**src/rtl/cpu_pkg.sv**
```systemverilog
// rtl/cpu_pkg.sv - shared phase encoding and opcode constants for the fetch/decode pipeline
package cpu_pkg;

  localparam int INSTR_W = 16;

  localparam logic [1:0] OP_ALU   = 2'b11;
  localparam logic [3:0] FUNC_HLT = 4'b1111;

  typedef enum logic [2:0] {
    ST_STOP   = 3'd0,
    ST_FETCH  = 3'd1,
    ST_DECODE = 3'd2,
    ST_EXEC   = 3'd3,
    ST_MEM    = 3'd4,
    ST_WB     = 3'd5
  } phase_e;

  // HLT is an ALU-class opcode with the all-ones function field
  function automatic logic is_hlt(input logic [INSTR_W-1:0] word);
    return (word[15:14] == OP_ALU) && (word[7:4] == FUNC_HLT);
  endfunction

endpackage

```
**src/rtl/fetch_timeout_counter.sv**
```systemverilog
// rtl/fetch_timeout_counter.sv - wait-cycle counter for an outstanding instruction fetch
module fetch_timeout_counter #(
  parameter int TIMEOUT = 15
) (
  input  logic clk,
  input  logic rst_n,
  input  logic clear,
  input  logic enable,
  output logic tc
);

  localparam logic [7:0] TC_VAL = 8'(TIMEOUT);

  logic [7:0] cnt_q;
  logic [7:0] cnt_d;

  // Terminal count is asserted while the counter sits at TIMEOUT
  assign tc = (cnt_q == TC_VAL);

  // Clear wins over enable; the counter saturates at terminal count
  always_comb begin
    cnt_d = cnt_q;
    if (clear) begin
      cnt_d = 8'd0;
    end else if (enable && !tc) begin
      cnt_d = cnt_q + 8'd1;
    end
  end

  // Counter register
  always_ff @(posedge clk or negedge rst_n) begin
    if (!rst_n) begin
      cnt_q <= 8'd0;
    end else begin
      cnt_q <= cnt_d;
    end
  end

endmodule

```
**src/rtl/instruction_fetch_sequencer.sv**
```systemverilog
// rtl/instruction_fetch_sequencer.sv - PC, instruction register and five-phase sequencer
module instruction_fetch_sequencer
  import cpu_pkg::*;
#(
  parameter int                ADDR_W   = 16,
  parameter logic [ADDR_W-1:0] RESET_PC = '0,
  parameter int                TIMEOUT  = 15
) (
  input  logic               clk,
  input  logic               rst_n,
  input  logic               start,
  output logic               imem_req,
  output logic [ADDR_W-1:0]  imem_addr,
  input  logic [INSTR_W-1:0] imem_rdata,
  input  logic               imem_ack,
  input  logic               br_taken,
  input  logic [ADDR_W-1:0]  br_target,
  output logic [INSTR_W-1:0] op,
  output logic [ADDR_W-1:0]  pc,
  output logic               p1,
  output logic               p2,
  output logic               p3,
  output logic               p4,
  output logic               p5,
  output logic               halted,
  output logic               fault
);

  logic [1:0]         rst_sync_q;
  logic               rst_int_n;

  phase_e             state_q, state_d;
  logic [ADDR_W-1:0]  pc_q, pc_d;
  logic [INSTR_W-1:0] op_q, op_d;
  logic               req_q, req_d;
  logic               halted_q, halted_d;
  logic               fault_q, fault_d;

  logic               tmo_clear;
  logic               tmo_en;
  logic               tmo_tc;

  // Reset asserts immediately, releases two clocks after rst_n rises
  always_ff @(posedge clk or negedge rst_n) begin
    if (!rst_n) begin
      rst_sync_q <= 2'b00;
    end else begin
      rst_sync_q <= {rst_sync_q[0], 1'b1};
    end
  end

  assign rst_int_n = rst_sync_q[1];

  // Counter runs only while a fetch is waiting; it restarts on ack or on leaving FETCH
  assign tmo_en    = (state_q == ST_FETCH);
  assign tmo_clear = (state_q != ST_FETCH) || imem_ack || tmo_tc;

  fetch_timeout_counter #(
    .TIMEOUT (TIMEOUT)
  ) u_tmo (
    .clk    (clk),
    .rst_n  (rst_int_n),
    .clear  (tmo_clear),
    .enable (tmo_en),
    .tc     (tmo_tc)
  );

  // Next-state logic for the phase sequencer, PC, IR and status flags
  always_comb begin
    state_d  = state_q;
    pc_d     = pc_q;
    op_d     = op_q;
    halted_d = halted_q;
    fault_d  = fault_q;
    case (state_q)
      ST_STOP: begin
        if (start) begin
          state_d  = ST_FETCH;
          pc_d     = RESET_PC;
          fault_d  = 1'b0;
          halted_d = 1'b0;
        end
      end
      ST_FETCH: begin
        // An ack on the terminal-count cycle still completes the fetch
        if (imem_ack) begin
          op_d    = imem_rdata;
          pc_d    = pc_q + 1'b1;
          state_d = ST_DECODE;
        end else if (tmo_tc) begin
          fault_d  = 1'b1;
          halted_d = 1'b1;
          state_d  = ST_STOP;
        end
      end
      ST_DECODE: begin
        if (is_hlt(op_q)) begin
          halted_d = 1'b1;
          state_d  = ST_STOP;
        end else begin
          state_d = ST_EXEC;
        end
      end
      ST_EXEC: state_d = ST_MEM;
      ST_MEM:  state_d = ST_WB;
      ST_WB: begin
        if (br_taken) begin
          pc_d = br_target;
        end
        state_d = ST_FETCH;
      end
      default: state_d = ST_STOP;
    endcase
    // Request is registered so it rises with FETCH and falls the cycle after ack
    req_d = (state_d == ST_FETCH);
  end

  // Sequencer state registers
  always_ff @(posedge clk or negedge rst_int_n) begin
    if (!rst_int_n) begin
      state_q  <= ST_STOP;
      pc_q     <= RESET_PC;
      op_q     <= '0;
      req_q    <= 1'b0;
      halted_q <= 1'b0;
      fault_q  <= 1'b0;
    end else begin
      state_q  <= state_d;
      pc_q     <= pc_d;
      op_q     <= op_d;
      req_q    <= req_d;
      halted_q <= halted_d;
      fault_q  <= fault_d;
    end
  end

  assign imem_req  = req_q;
  assign imem_addr = pc_q;
  assign op        = op_q;
  assign pc        = pc_q;
  assign halted    = halted_q;
  assign fault     = fault_q;

  assign p1 = (state_q == ST_FETCH);
  assign p2 = (state_q == ST_DECODE);
  assign p3 = (state_q == ST_EXEC);
  assign p4 = (state_q == ST_MEM);
  assign p5 = (state_q == ST_WB);

endmodule

```
**config.mk**
```make
export PLATFORM = asap7
export DESIGN_NAME = instruction_fetch_sequencer
export DESIGN_NICKNAME = d
export VERILOG_FILES = /design/src/rtl/cpu_pkg.sv /design/src/rtl/fetch_timeout_counter.sv /design/src/rtl/instruction_fetch_sequencer.sv
export SDC_FILE = /design/constraint.sdc
export NUM_CORES = 1
export LEC_CHECK = 0
export BUFFER_PORTS_ARGS = -buffer_cell BUFx2_ASAP7_75t_R
export CORE_MARGIN = 1.2
export CORE_UTILIZATION = 45
export CORNER = BC
export CTS_CLUSTER_SIZE = 20
export DETAILED_ROUTE_END_ITERATION = 7
export PLACE_DENSITY = 0.71
export RECOVER_POWER = 50
export SYNTH_ARGS = -nofsm -noshare
export SYNTH_HDL_FRONTEND = slang
export SYNTH_SLANG_ARGS = --single-unit
```
**constraint.sdc**
```tcl
# times in ps, capacitances in fF
create_clock -name clk -period 210 [get_ports clk]
set_input_delay 21 -clock clk [delete_from_list [all_inputs] [get_ports clk]]
set_output_delay 21 -clock clk [all_outputs]
set_load 1 [all_outputs]
```
==> impl_results.md, run 1 <==
- Post-Syn Area: around 40 sq um
- RSZ-0062 raised after global routing: false
- DP Area: a little over 50 sq um
- Starting Density: 47.1%
- Ranking of synthesized cells by area: DFFASRHQNx1, AO21x1, INVx1, NOR2x1, AND3x1
- Max FO, Critical Path: 16
- Inserted Clock Buffers: 5
- Layout Nets: approximately 530
- Pint: between 1 and 1.5 mW
- Clock skew: 4.81 ps
- Clock Latency Late Sink: between 40 and 50 ps
- Tmin final: ~200 ps
- Leak: 27.9 nW
- Die span in y: between 10 and 15 um
- Initial DRC Count: approximately 80
- Clk root buf: BUFx2
- Dominant synthesized flop cell: DFFASRHQNx1
- Max Cap Viol: 0
- Routed wl M3: roughly 440 um
- Slew at the pin closest to its max-slew limit: 104 ps
- CTS clk-pin slew, worst paths: 34 ps
- CP peak stage delay: roughly 52 ps
- HPWL after DPL: 672 um
- M4 WL post-DR: approximately 110 um
- Max Clk Rate: approximately 4900 MHz
- VDD IR max: between 7 and 8 mV
- Top Family by Delay on Critical Path: compound AO/OA/AOI/OAI gates
- FF+latch count, synth: 48
- Syn_area_per_cell: 0.136 sq um
- Routed via count: between 3,000 and 4,000
- GR Overflow Total: 0
- Worst-path cell chain: BUFx3 > AND2x4 > AO21x1 > AO21x2 > NAND2x2 > BUFx3 > OAI22x1
- Critical Path AT: approximately 240 ps
- Synth top cells by count: DFFASRHQNx1, INVx1, AO21x1, NOR2x1, BUFx2
- Vias in the first global route: 3,357
- CTS sink count: 48
- DRC viols: 0
- TritonCTS clock tree: built
- CP dominant cell by count: BUFx3
- Syn. warnings: 1
- Seq pwr share: a little under a third
- Design area: between 50 and 60 sq um
- WL M2: around 320 um
- Routed wire length: about 910 um
- Antenna viol nets, final: 0
- Cell variety after synth: 33
- Largest net degree at the start of global routing: 34
- Via-per-instance ratio: roughly 6.0
- Yosys top cell area share: between 40% and 50%
- Routability cong.: 0.564
- Longest Clk Path Bufs: 2
- Placed insts: 497
- Port buffer count: ~90
- Synthesized instance count: 301
- Post-synthesis sequential area ratio: between 40 and 50%
- Critical path required time: about 250 ps
- WP buf/inv: 2
- Core area: ~87 sq um
- Sw Share: a little over two fifths
- Status: finished, final reports clean
- Final Hold Fails: 0
- CP endpoint kind: flip-flop
- Proportion of layout cells with a drive suffix above 1: approximately 44%
- DRT Pass-1 Iters: 4
- # rows: 34
- Crit-path slowest cell: DFFASRHQNx1
- Synth-to-layout area growth: 35.8%
- Asr flop ratio synth: 100%
- Final Instance Count excl. Fillers: around 570
- Die W: between 10 and 15 um
- Ports: 93
- Slew HR: between 60% and 70%
- Endpoints failing setup: 0
- Max H-tree Level: 2
- First-pass GRT wire length: 1.47 mm
- WL per Instance: 1.61 um
- PD cells: about 33,000 nW/um^2
- Setup crit start kind: flip-flop
- Total negative slack: 0 ps
- Worst min path class: in2reg
- Clock power frac: 8.8%
- Psw: between 700 and 800 uW
- Comb power frac: 60.5%
- Ant. Diodes: 0
- Post-synth top area cell: DFFASRHQNx1
- Crit Path Class: reg2reg
- Slew Limit Fails: 0
- Fin crit share: between 90% and 100%
- Gr usage total: between 7 and 8%
- DIE AREA: 143 sq um
worst reg2reg max path: stages (launching register included):
cell and delay, ps:
DFFASRHQNx1 52, BUFx3 20, AND2x4 14, AO21x1 15, AO21x2 31, NAND2x2 31
BUFx3 25, OAI22x1 11
layout by cell type, fill, tap and decap left out, types with 2 or more instances in the layout:
master,instances
AND2x2,11
AND2x4,2
AND3x1,19
AND4x1,3
AND5x1,2
AO21x1,24
AO221x1,3
AO32x1,7
AOI21x1,4
AOI22x1,5
BUFx2,155
BUFx3,22
DFFASRHQNx1,48
INVx1,48
INVx2,2
NAND2x1,10
NAND2x2,2
NOR2x1,22
OA211x2,11
OA21x2,2
OAI21x1,4
OAI22x1,12
OR2x2,5
OR3x1,8
OR4x1,6
TIEHIx1,49
logic make-up after synthesis:
family / Yosys count / share of synthesized area (%)
buf+inv: 84 / 13.3
other cells: 1 / 0.106
compound gates: 74 / 20.8
simple gates: 93 / 21.1
flops: 48 / 44.3
xor+xnor: 1 / 0.390
stage by stage:
stage | total power, mW | setup slack [ps] | hold slack, ps | util [%]
after floorplan | 1.41 | 28.1 | 4.10 | -
after global placement | 1.62 | 17.4 | 14.4 | 58.0
after detailed placement | 1.63 | 17.3 | 14.5 | 58.0
after CTS | 1.83 | 2.28 | 0.164 | 63.6
after global routing | 1.91 | 0.159 | 5.78 | 63.9
final | 1.84 | 6.31 | 7.84 | 63.9
sequential cells by signal, indices dropped and copies added, names as in the netlist:
| signal | flops |
|---|---|
| u_tmo.cnt_q | 8 |
| imem_req | 1 |
| state_q | 3 |
| imem_addr | 16 |
| fault | 1 |
| op | 16 |
| halted | 1 |
| rst_sync_q | 2 |
final timing paths:
kind	from	to	slack (ps)	cells after the start
max	state_q[0]$_DFF_PN0_	imem_addr[2]$_DFFE_PN0P_	6	7
max reg2reg	state_q[0]$_DFF_PN0_	imem_addr[2]$_DFFE_PN0P_	6	7
min in group asynchronous	rst_n	rst_sync_q[0]$_DFF_PN0_	10	5
max in group asynchronous	rst_sync_q[1]$_DFF_PN0_	imem_addr[2]$_DFFE_PN0P_	117	2
min reg2reg	rst_sync_q[0]$_DFF_PN0_	rst_sync_q[1]$_DFF_PN0_	32	1
min	br_target[14]	imem_addr[14]$_DFFE_PN0P_	8	4
final cells by class:
class / instances / area [sq um]
multi-input combinational: 168 / 17.5
tap: 68 / 1.98
sequential: 48 / 18.2
fill: 483 / 31.5
inverter: 50 / 2.22
clock buffer: 5 / 0.365
clock inverter: 3 / 0.262
tie: 49 / 2.14
timing repair buffer: 174 / 13.1
what timing repair did:
item / 4_1_cts / 5_1_grt
setup endpoints to repair: 1 / 1
resized for setup: 2 / 1
hold endpoints to repair: 31 / 2
setup buffers: 3 / 1
hold buffers: 53 / 2
cloned: 1 / 0
power by group through the flow:
| stage | Clock (mW) | Sequential, mW | Combinational (mW) |
|---|---|---|---|
| 2_1_floorplan | 0 | 0.576 | 0.834 |
| 3_3_place_gp | 0 | 0.574 | 1.05 |
| 3_5_place_dp | 0 | 0.574 | 1.06 |
| 4_1_cts | 0.165 | 0.562 | 1.10 |
| 5_1_grt | 0.173 | 0.572 | 1.16 |
| 6_report | 0.162 | 0.563 | 1.11 |
per-layer routing:
layer / vias up / share of wire (%) / track usage [%]
M7: - / 0 / 0
M6: 0 / 0 / 0
M2: 1827 / 35 / 16.0
M4: 46 / 12 / 3.86
M5: 0 / 4.2 / 2.07
M3: 204 / 48 / 16.4
M1: 1336 / - / -
(Power assumes the default switching activity.)
==> inputs of run 2 (changes only) <==
clock period = 240 ps   (was 210 ps; I/O delays follow)
==> impl_results.md, run 2 (same netlist as run 1, synthesis figures left out) <==
- Routed via count: approximately 3,300
- Setup WS pre-CTS: roughly 28 ps
- Layout fillers: roughly 480
- Hold depth: 4
- Reg2reg end: imem_addr[5]$_DFFE_PN0P_
- Clock skew: 5.77 ps
- Max H-tree Level: 2
- HP Start: br_target[8]
- Largest net degree at the start of global routing: 34
- Slew Limit Fails: 0
- Die span in y: about 12 um
- Flop2flop setup slack: ~16 ps
- Commonest non-fill, non-tap cell in the layout: BUFx2
- CTS clk-pin slew, worst paths: roughly 35 ps
- Final Power: between 1.5 and 2 mW
- Synth-to-layout area growth: 30.9%
- Port buffer count: just over 90
- Inserted Clock Buffers: 5
- Core area: roughly 87 sq um
- Max Cap Viol: 0
- Reg area: 18.2 sq um
- Critical Path AT: around 200 ps
- Antenna viol nets, final: 0
- Most frequent cells in the layout: BUFx2, TIEHIx1, INVx1, DFFASRHQNx1, AO21x1
- DP Area: just under 50 sq um
- Proportion of layout cells with a drive suffix above 1: 41.3%
- Initial DRC Count: between 60 and 70
- Ant. Diodes: 0
- RSZ-0062 raised after global routing: false
- DRT Pass-1 Iters: 4
- Die W: between 10 and 15 um
- Longest Clk Path Bufs: 2
- DIE AREA: ~140 sq um
- Crit Path Class: reg2out
- Via-per-instance ratio: a little over 6
- Leak: 25.3 nW
- # rows: 34
- GR Overflow Total: 0
- Starting Density: 47.1%
- Routed wire length: about 910 um
- CTS resizes: 0
- Routability cong.: roughly 0.53
- CTS sink count: 48
- Fin crit share: roughly 94%
- Layout Nets: about 510
- Tmin final: about 220 ps
- RR Startpoint: state_q[2]$_DFF_PN0_
- Setup crit start kind: flip-flop
- Design area: around 54 sq um
- Status: finished, final reports clean
- First-pass GRT wire length: around 1.5 mm
- Critical path required time: 216 ps
- Endpoints failing setup: 0
- Hold path endpoint: imem_addr[8]$_DFFE_PN0P_
- Max Clk Rate: around 4500 MHz
- Final Hold Fails: 0
- Max FO, Critical Path: 17
- PD cells: between 20,000 and 30,000 nW/um^2
- TritonCTS clock tree: built
- Slew at the pin closest to its max-slew limit: 99.4 ps
- VDD IR max: just over 7 mV
- CP endpoint kind: output pin
- Ports: 93
- Final worst slack: roughly 16 ps
- Worst min path class: in2reg
- Clk root buf: BUFx2
- DRC viols: 0
- R2R depth: 6
- Vias in the first global route: 3,251
- Slew HR: between 60% and 70%
- Gr usage total: under 10%
- Total negative slack: 0 ps
- HPWL after DPL: 663 um
- Area of the multi-input gates: 17.4 sq um
- WL per Instance: 1.69 um
- Clock Latency Late Sink: roughly 44 ps
==> run 2: cell types whose count changed in the layout (fill, tap and decap cells not counted), sizes merged <==
| cell | previous run | this run |
|---|---|---|
| BUF | 179 | 154 |
| INV | 53 | 52 |
| CKINVDC | 0 | 1 |
==> run 2: stage by stage <==
stage	hold slack, ps	cells	util (%)
6_report	1.99	540	61.6
5_1_grt	0.134	540	61.6
4_1_cts	0.0285	530	60.9
3_5_place_dp	17.4	481	56.5
3_3_place_gp	17.3	481	56.5
2_1_floorplan	7.10	349	-
==> run 2: layer usage <==
metal,vias up,wire [um],track usage [%]
M1,1286,-,-
M4,44,121,3.84
M5,0,43,2.30
M6,0,0,0
M7,-,0,0
M2,1759,301,15.9
M3,210,448,15.9
==> run 2: how the worst max path moves through the flow <==
stage / endpoint / slack [ps] / from / cells after the start
final: p5 / 16 / state_q[2]$_DFF_PN0_ / 4
after global routing: p5 / 7 / state_q[2]$_DFF_PN0_ / 4
after CTS: p5 / 17 / state_q[2]$_DFF_PN0_ / 4
after detailed placement: imem_addr[5]$_DFFE_PN0P_ / 28 / state_q[2]$_DFF_PN0_ / 6
after global placement: imem_addr[5]$_DFFE_PN0P_ / 31 / state_q[2]$_DFF_PN0_ / 6
after floorplan: imem_addr[14]$_DFFE_PN0P_ / 58 / imem_addr[0]$_DFFE_PN0P_ / 6
==> run 2: layout make-up <==
type                            count  area share [%]
Clock buffer                        5           0.678
Clock inverter                      3           0.949
Inverter                           50            4.12
Multi-Input combinational cell    168            32.3
Sequential cell                    48            33.8
Tap cell                           68            3.69
Tie cell                           49            3.99
Timing Repair Buffer              149            20.4
==> run 2: repair_timing <==
| item | 4_1_cts | 5_1_grt |
|---|---|---|
| endpoints found under the hold margin | 30 | 11 |
| endpoints found under the setup margin | 0 | 0 |
| hold buffers | 41 | 10 |
| setup buffers | 0 | 0 |
==> run 2: critical path, cell delays in order, from the launching register on <==
cell	delay, ps
DFFASRHQNx1	67
INVx1	25
AND3x1	24
BUFx6f	19
BUFx2	18
==> run 2: power by group <==
part	internal, mW	switching [mW]
Combinational	0.421	0.433
Sequential	0.405	0.123
Clock	0.0404	0.112
==> inputs of run 3 (changes only) <==
SYNTH_HIERARCHICAL = 1   (was not set)
SYNTH_MINIMUM_KEEP_SIZE = 0   (was not set)
==> impl_results.md, run 3 <==
- CTS sink count: 48
- Max Clk Rate: about 4600 MHz
- Slew at the pin closest to its max-slew limit: 117 ps
- Sw Share: 42.2%
- GR Util M2: 16.2%
- Gr busiest metal: M3
- Clk root buf: BUFx2
- Initial DRC Count: 96
- Max FO, Critical Path: 18
- Die span in y: approximately 12 um
- Tmin final: roughly 220 ps
- Setup crit start kind: flip-flop
- Proportion of layout cells with a drive suffix above 1: 39.5%
- M4 Use GR: around 3.6%
- Critical Path AT: between 150 and 200 ps
- Pint: 878 uW
- Ant. Diodes: 0
- Longest Clk Path Bufs: 2
- Final Hold Fails: 0
- Clock skew: just over 5 ps
- DRC viols: 0
- Gr usage total: ~7.9%
- Design area: 51.9 sq um
- Vias in the first global route: 3,184
- Post-Syn Area: 41.0 sq um
- Commonest non-fill, non-tap cell in the layout: BUFx2
- Crit Path Class: reg2out
- Fin crit share: approximately nine tenths
- GR Overflow Total: 0
- Max H-tree Level: 2
- Final Instance Count excl. Fillers: 511
- Clock Latency Late Sink: between 40 and 50 ps
- Slew Limit Fails: 0
- RSZ-0062 raised after global routing: false
- FF+latch count, synth: 48
- DP Area: 50.7 sq um
- Slew HR: a little under two thirds
- Routed via count: about 3,200
- Clock power frac: approximately 10%
- Count leader, synth: INVx1
- Worst Setup SP: state_q[2]$_DFF_PN0_
- Final worst slack: 24.0 ps
- DIE AREA: about 140 sq um
- Placed insts: 495
- Asr flop ratio synth: 100%
- Core area: 87.2 sq um
- Port buffer count: about 90
- Synthesized instance count: approximately 310
- Synth top cells by count: INVx1, DFFASRHQNx1, BUFx2, AND2x2, AO21x1
- Status: finished, final reports clean
- Routed wire length: 912 um
- Routed wl M3: roughly 450 um
- Final Power: 1.52 mW
- Critical path required time: 216 ps
- Setup WS pre-CTS: 39.7 ps
- HPWL after DPL: about 720 um
- WL per Instance: roughly 1.8 um
- TritonCTS clock tree: built
- Routability cong.: ~0.56
- Leak: 25.3 nW
- Ranking of synthesized cells by area: DFFASRHQNx1, INVx1, AND2x2, AO21x1, BUFx2
- WL M2: around 310 um
- Syn_area_per_cell: roughly 0.13 sq um
- Max Cap Viol: 0
- Cell variety after synth: 37
- Antenna viol nets, final: 0
- Inserted Clock Buffers: 5
- Util after Layout: between 50% and 60%
- Psw: between 600 and 700 uW
- Total negative slack: 0 ps
- Worst min path class: in2reg
- M4 WL post-DR: 107 um
- CTS clk-pin slew, worst paths: a little over 30 ps
- Synth-to-layout area growth: 26.5%
- Ports: between 90 and 100
- Syn. warnings: 33
- Post-synth top area cell: DFFASRHQNx1
- Worst hold margin: between 2 and 3 ps
- Post-synthesis sequential area ratio: between 40% and 50%
- Dominant synthesized flop cell: DFFASRHQNx1
- Endpoints failing setup: 0
- Most frequent cells in the layout: BUFx2, INVx1, TIEHIx1, DFFASRHQNx1, AND2x2
- RR Startpoint: u_tmo/cnt_q[4]$_DFFE_PN0P_
- Yosys top cell area share: 44.3%
- Layout Nets: 480
- PD cells: between 20,000 and 30,000 nW/um^2
- HP Start: br_target[8]
- Die W: ~12 um
- CP endpoint kind: output pin
- VDD IR max: around 7 mV
- Grt M3 use: between 15 and 20%
- Seq pwr share: between 30% and 40%
- Starting Density: a little under half
- DRT Pass-1 Iters: 4
- Largest net degree at the start of global routing: 30
- Via-per-instance ratio: 6.26
- CTS resizes: 0
- Comb power frac: between 50% and 60%
- # rows: 34
- First-pass GRT wire length: ~1.5 mm
[run 3: metal layers]
metal	share of wire, %	vias to the layer above
M5	4.8	0
M4	12	44
M3	49	191
M2	34	1728
M6	0	0
M1	-	1236
M7	0	-
[run 3: power by group through the flow]
stage | sequential [mW] | clock, mW | combinational (mW)
final | 0.473 | 0.154 | 0.892
after global routing | 0.480 | 0.163 | 0.940
after CTS | 0.474 | 0.156 | 0.898
after detailed placement | 0.483 | 0 | 0.892
after global placement | 0.480 | 0 | 0.886
after floorplan | 0.473 | 0 | 0.681
[run 3: cells by family after synthesis]
family	after synthesis	synth area share [%]
XOR/XNOR	3	1.21
AND/OR/NAND/NOR	95	21.6
flip-flops	48	44.3
other	2	0.213
buffers and inverters	85	11.5
AO/OA/AOI/OAI	72	21.1
[run 3: critical path, stage by stage, from the launching register on]
cell and delay (ps):
DFFASRHQNx1 47, BUFx3 21, INVx1 12, AND3x1 19
BUFx3 27, BUFx2 21
[run 3: path summary, 6_finish.rpt]
path | slack (ps) | to | depth (start not counted)
worst max register to register | 36 | u_tmo/cnt_q[1]$_DFFE_PN0P_ | 6
worst min-delay path | 3 | imem_addr[8]$_DFFE_PN0P_ | 4
min in group asynchronous | 3 | rst_sync_q[1]$_DFF_PN0_ | 4
max in group asynchronous | 97 | u_tmo/cnt_q[5]$_DFFE_PN0P_ | 2
worst max-delay path | 24 | p5 | 5
worst min register to register | 31 | rst_sync_q[1]$_DFF_PN0_ | 1
[run 3: cell type report]
cell class | instances | area (sq um)
tap | 68 | 1.98
tie | 49 | 2.14
sequential | 48 | 18.2
clock buffer | 7 | 0.671
fill | 508 | 35.3
inverter | 55 | 2.43
multi-input combinational | 170 | 18.0
timing repair buffer | 114 | 8.49
[run 3: what timing repair did]
item | in CTS | in global routing
hold buffers | 9 | 0
setup buffers | 0 | 0
hold endpoints to repair | 8 | 0
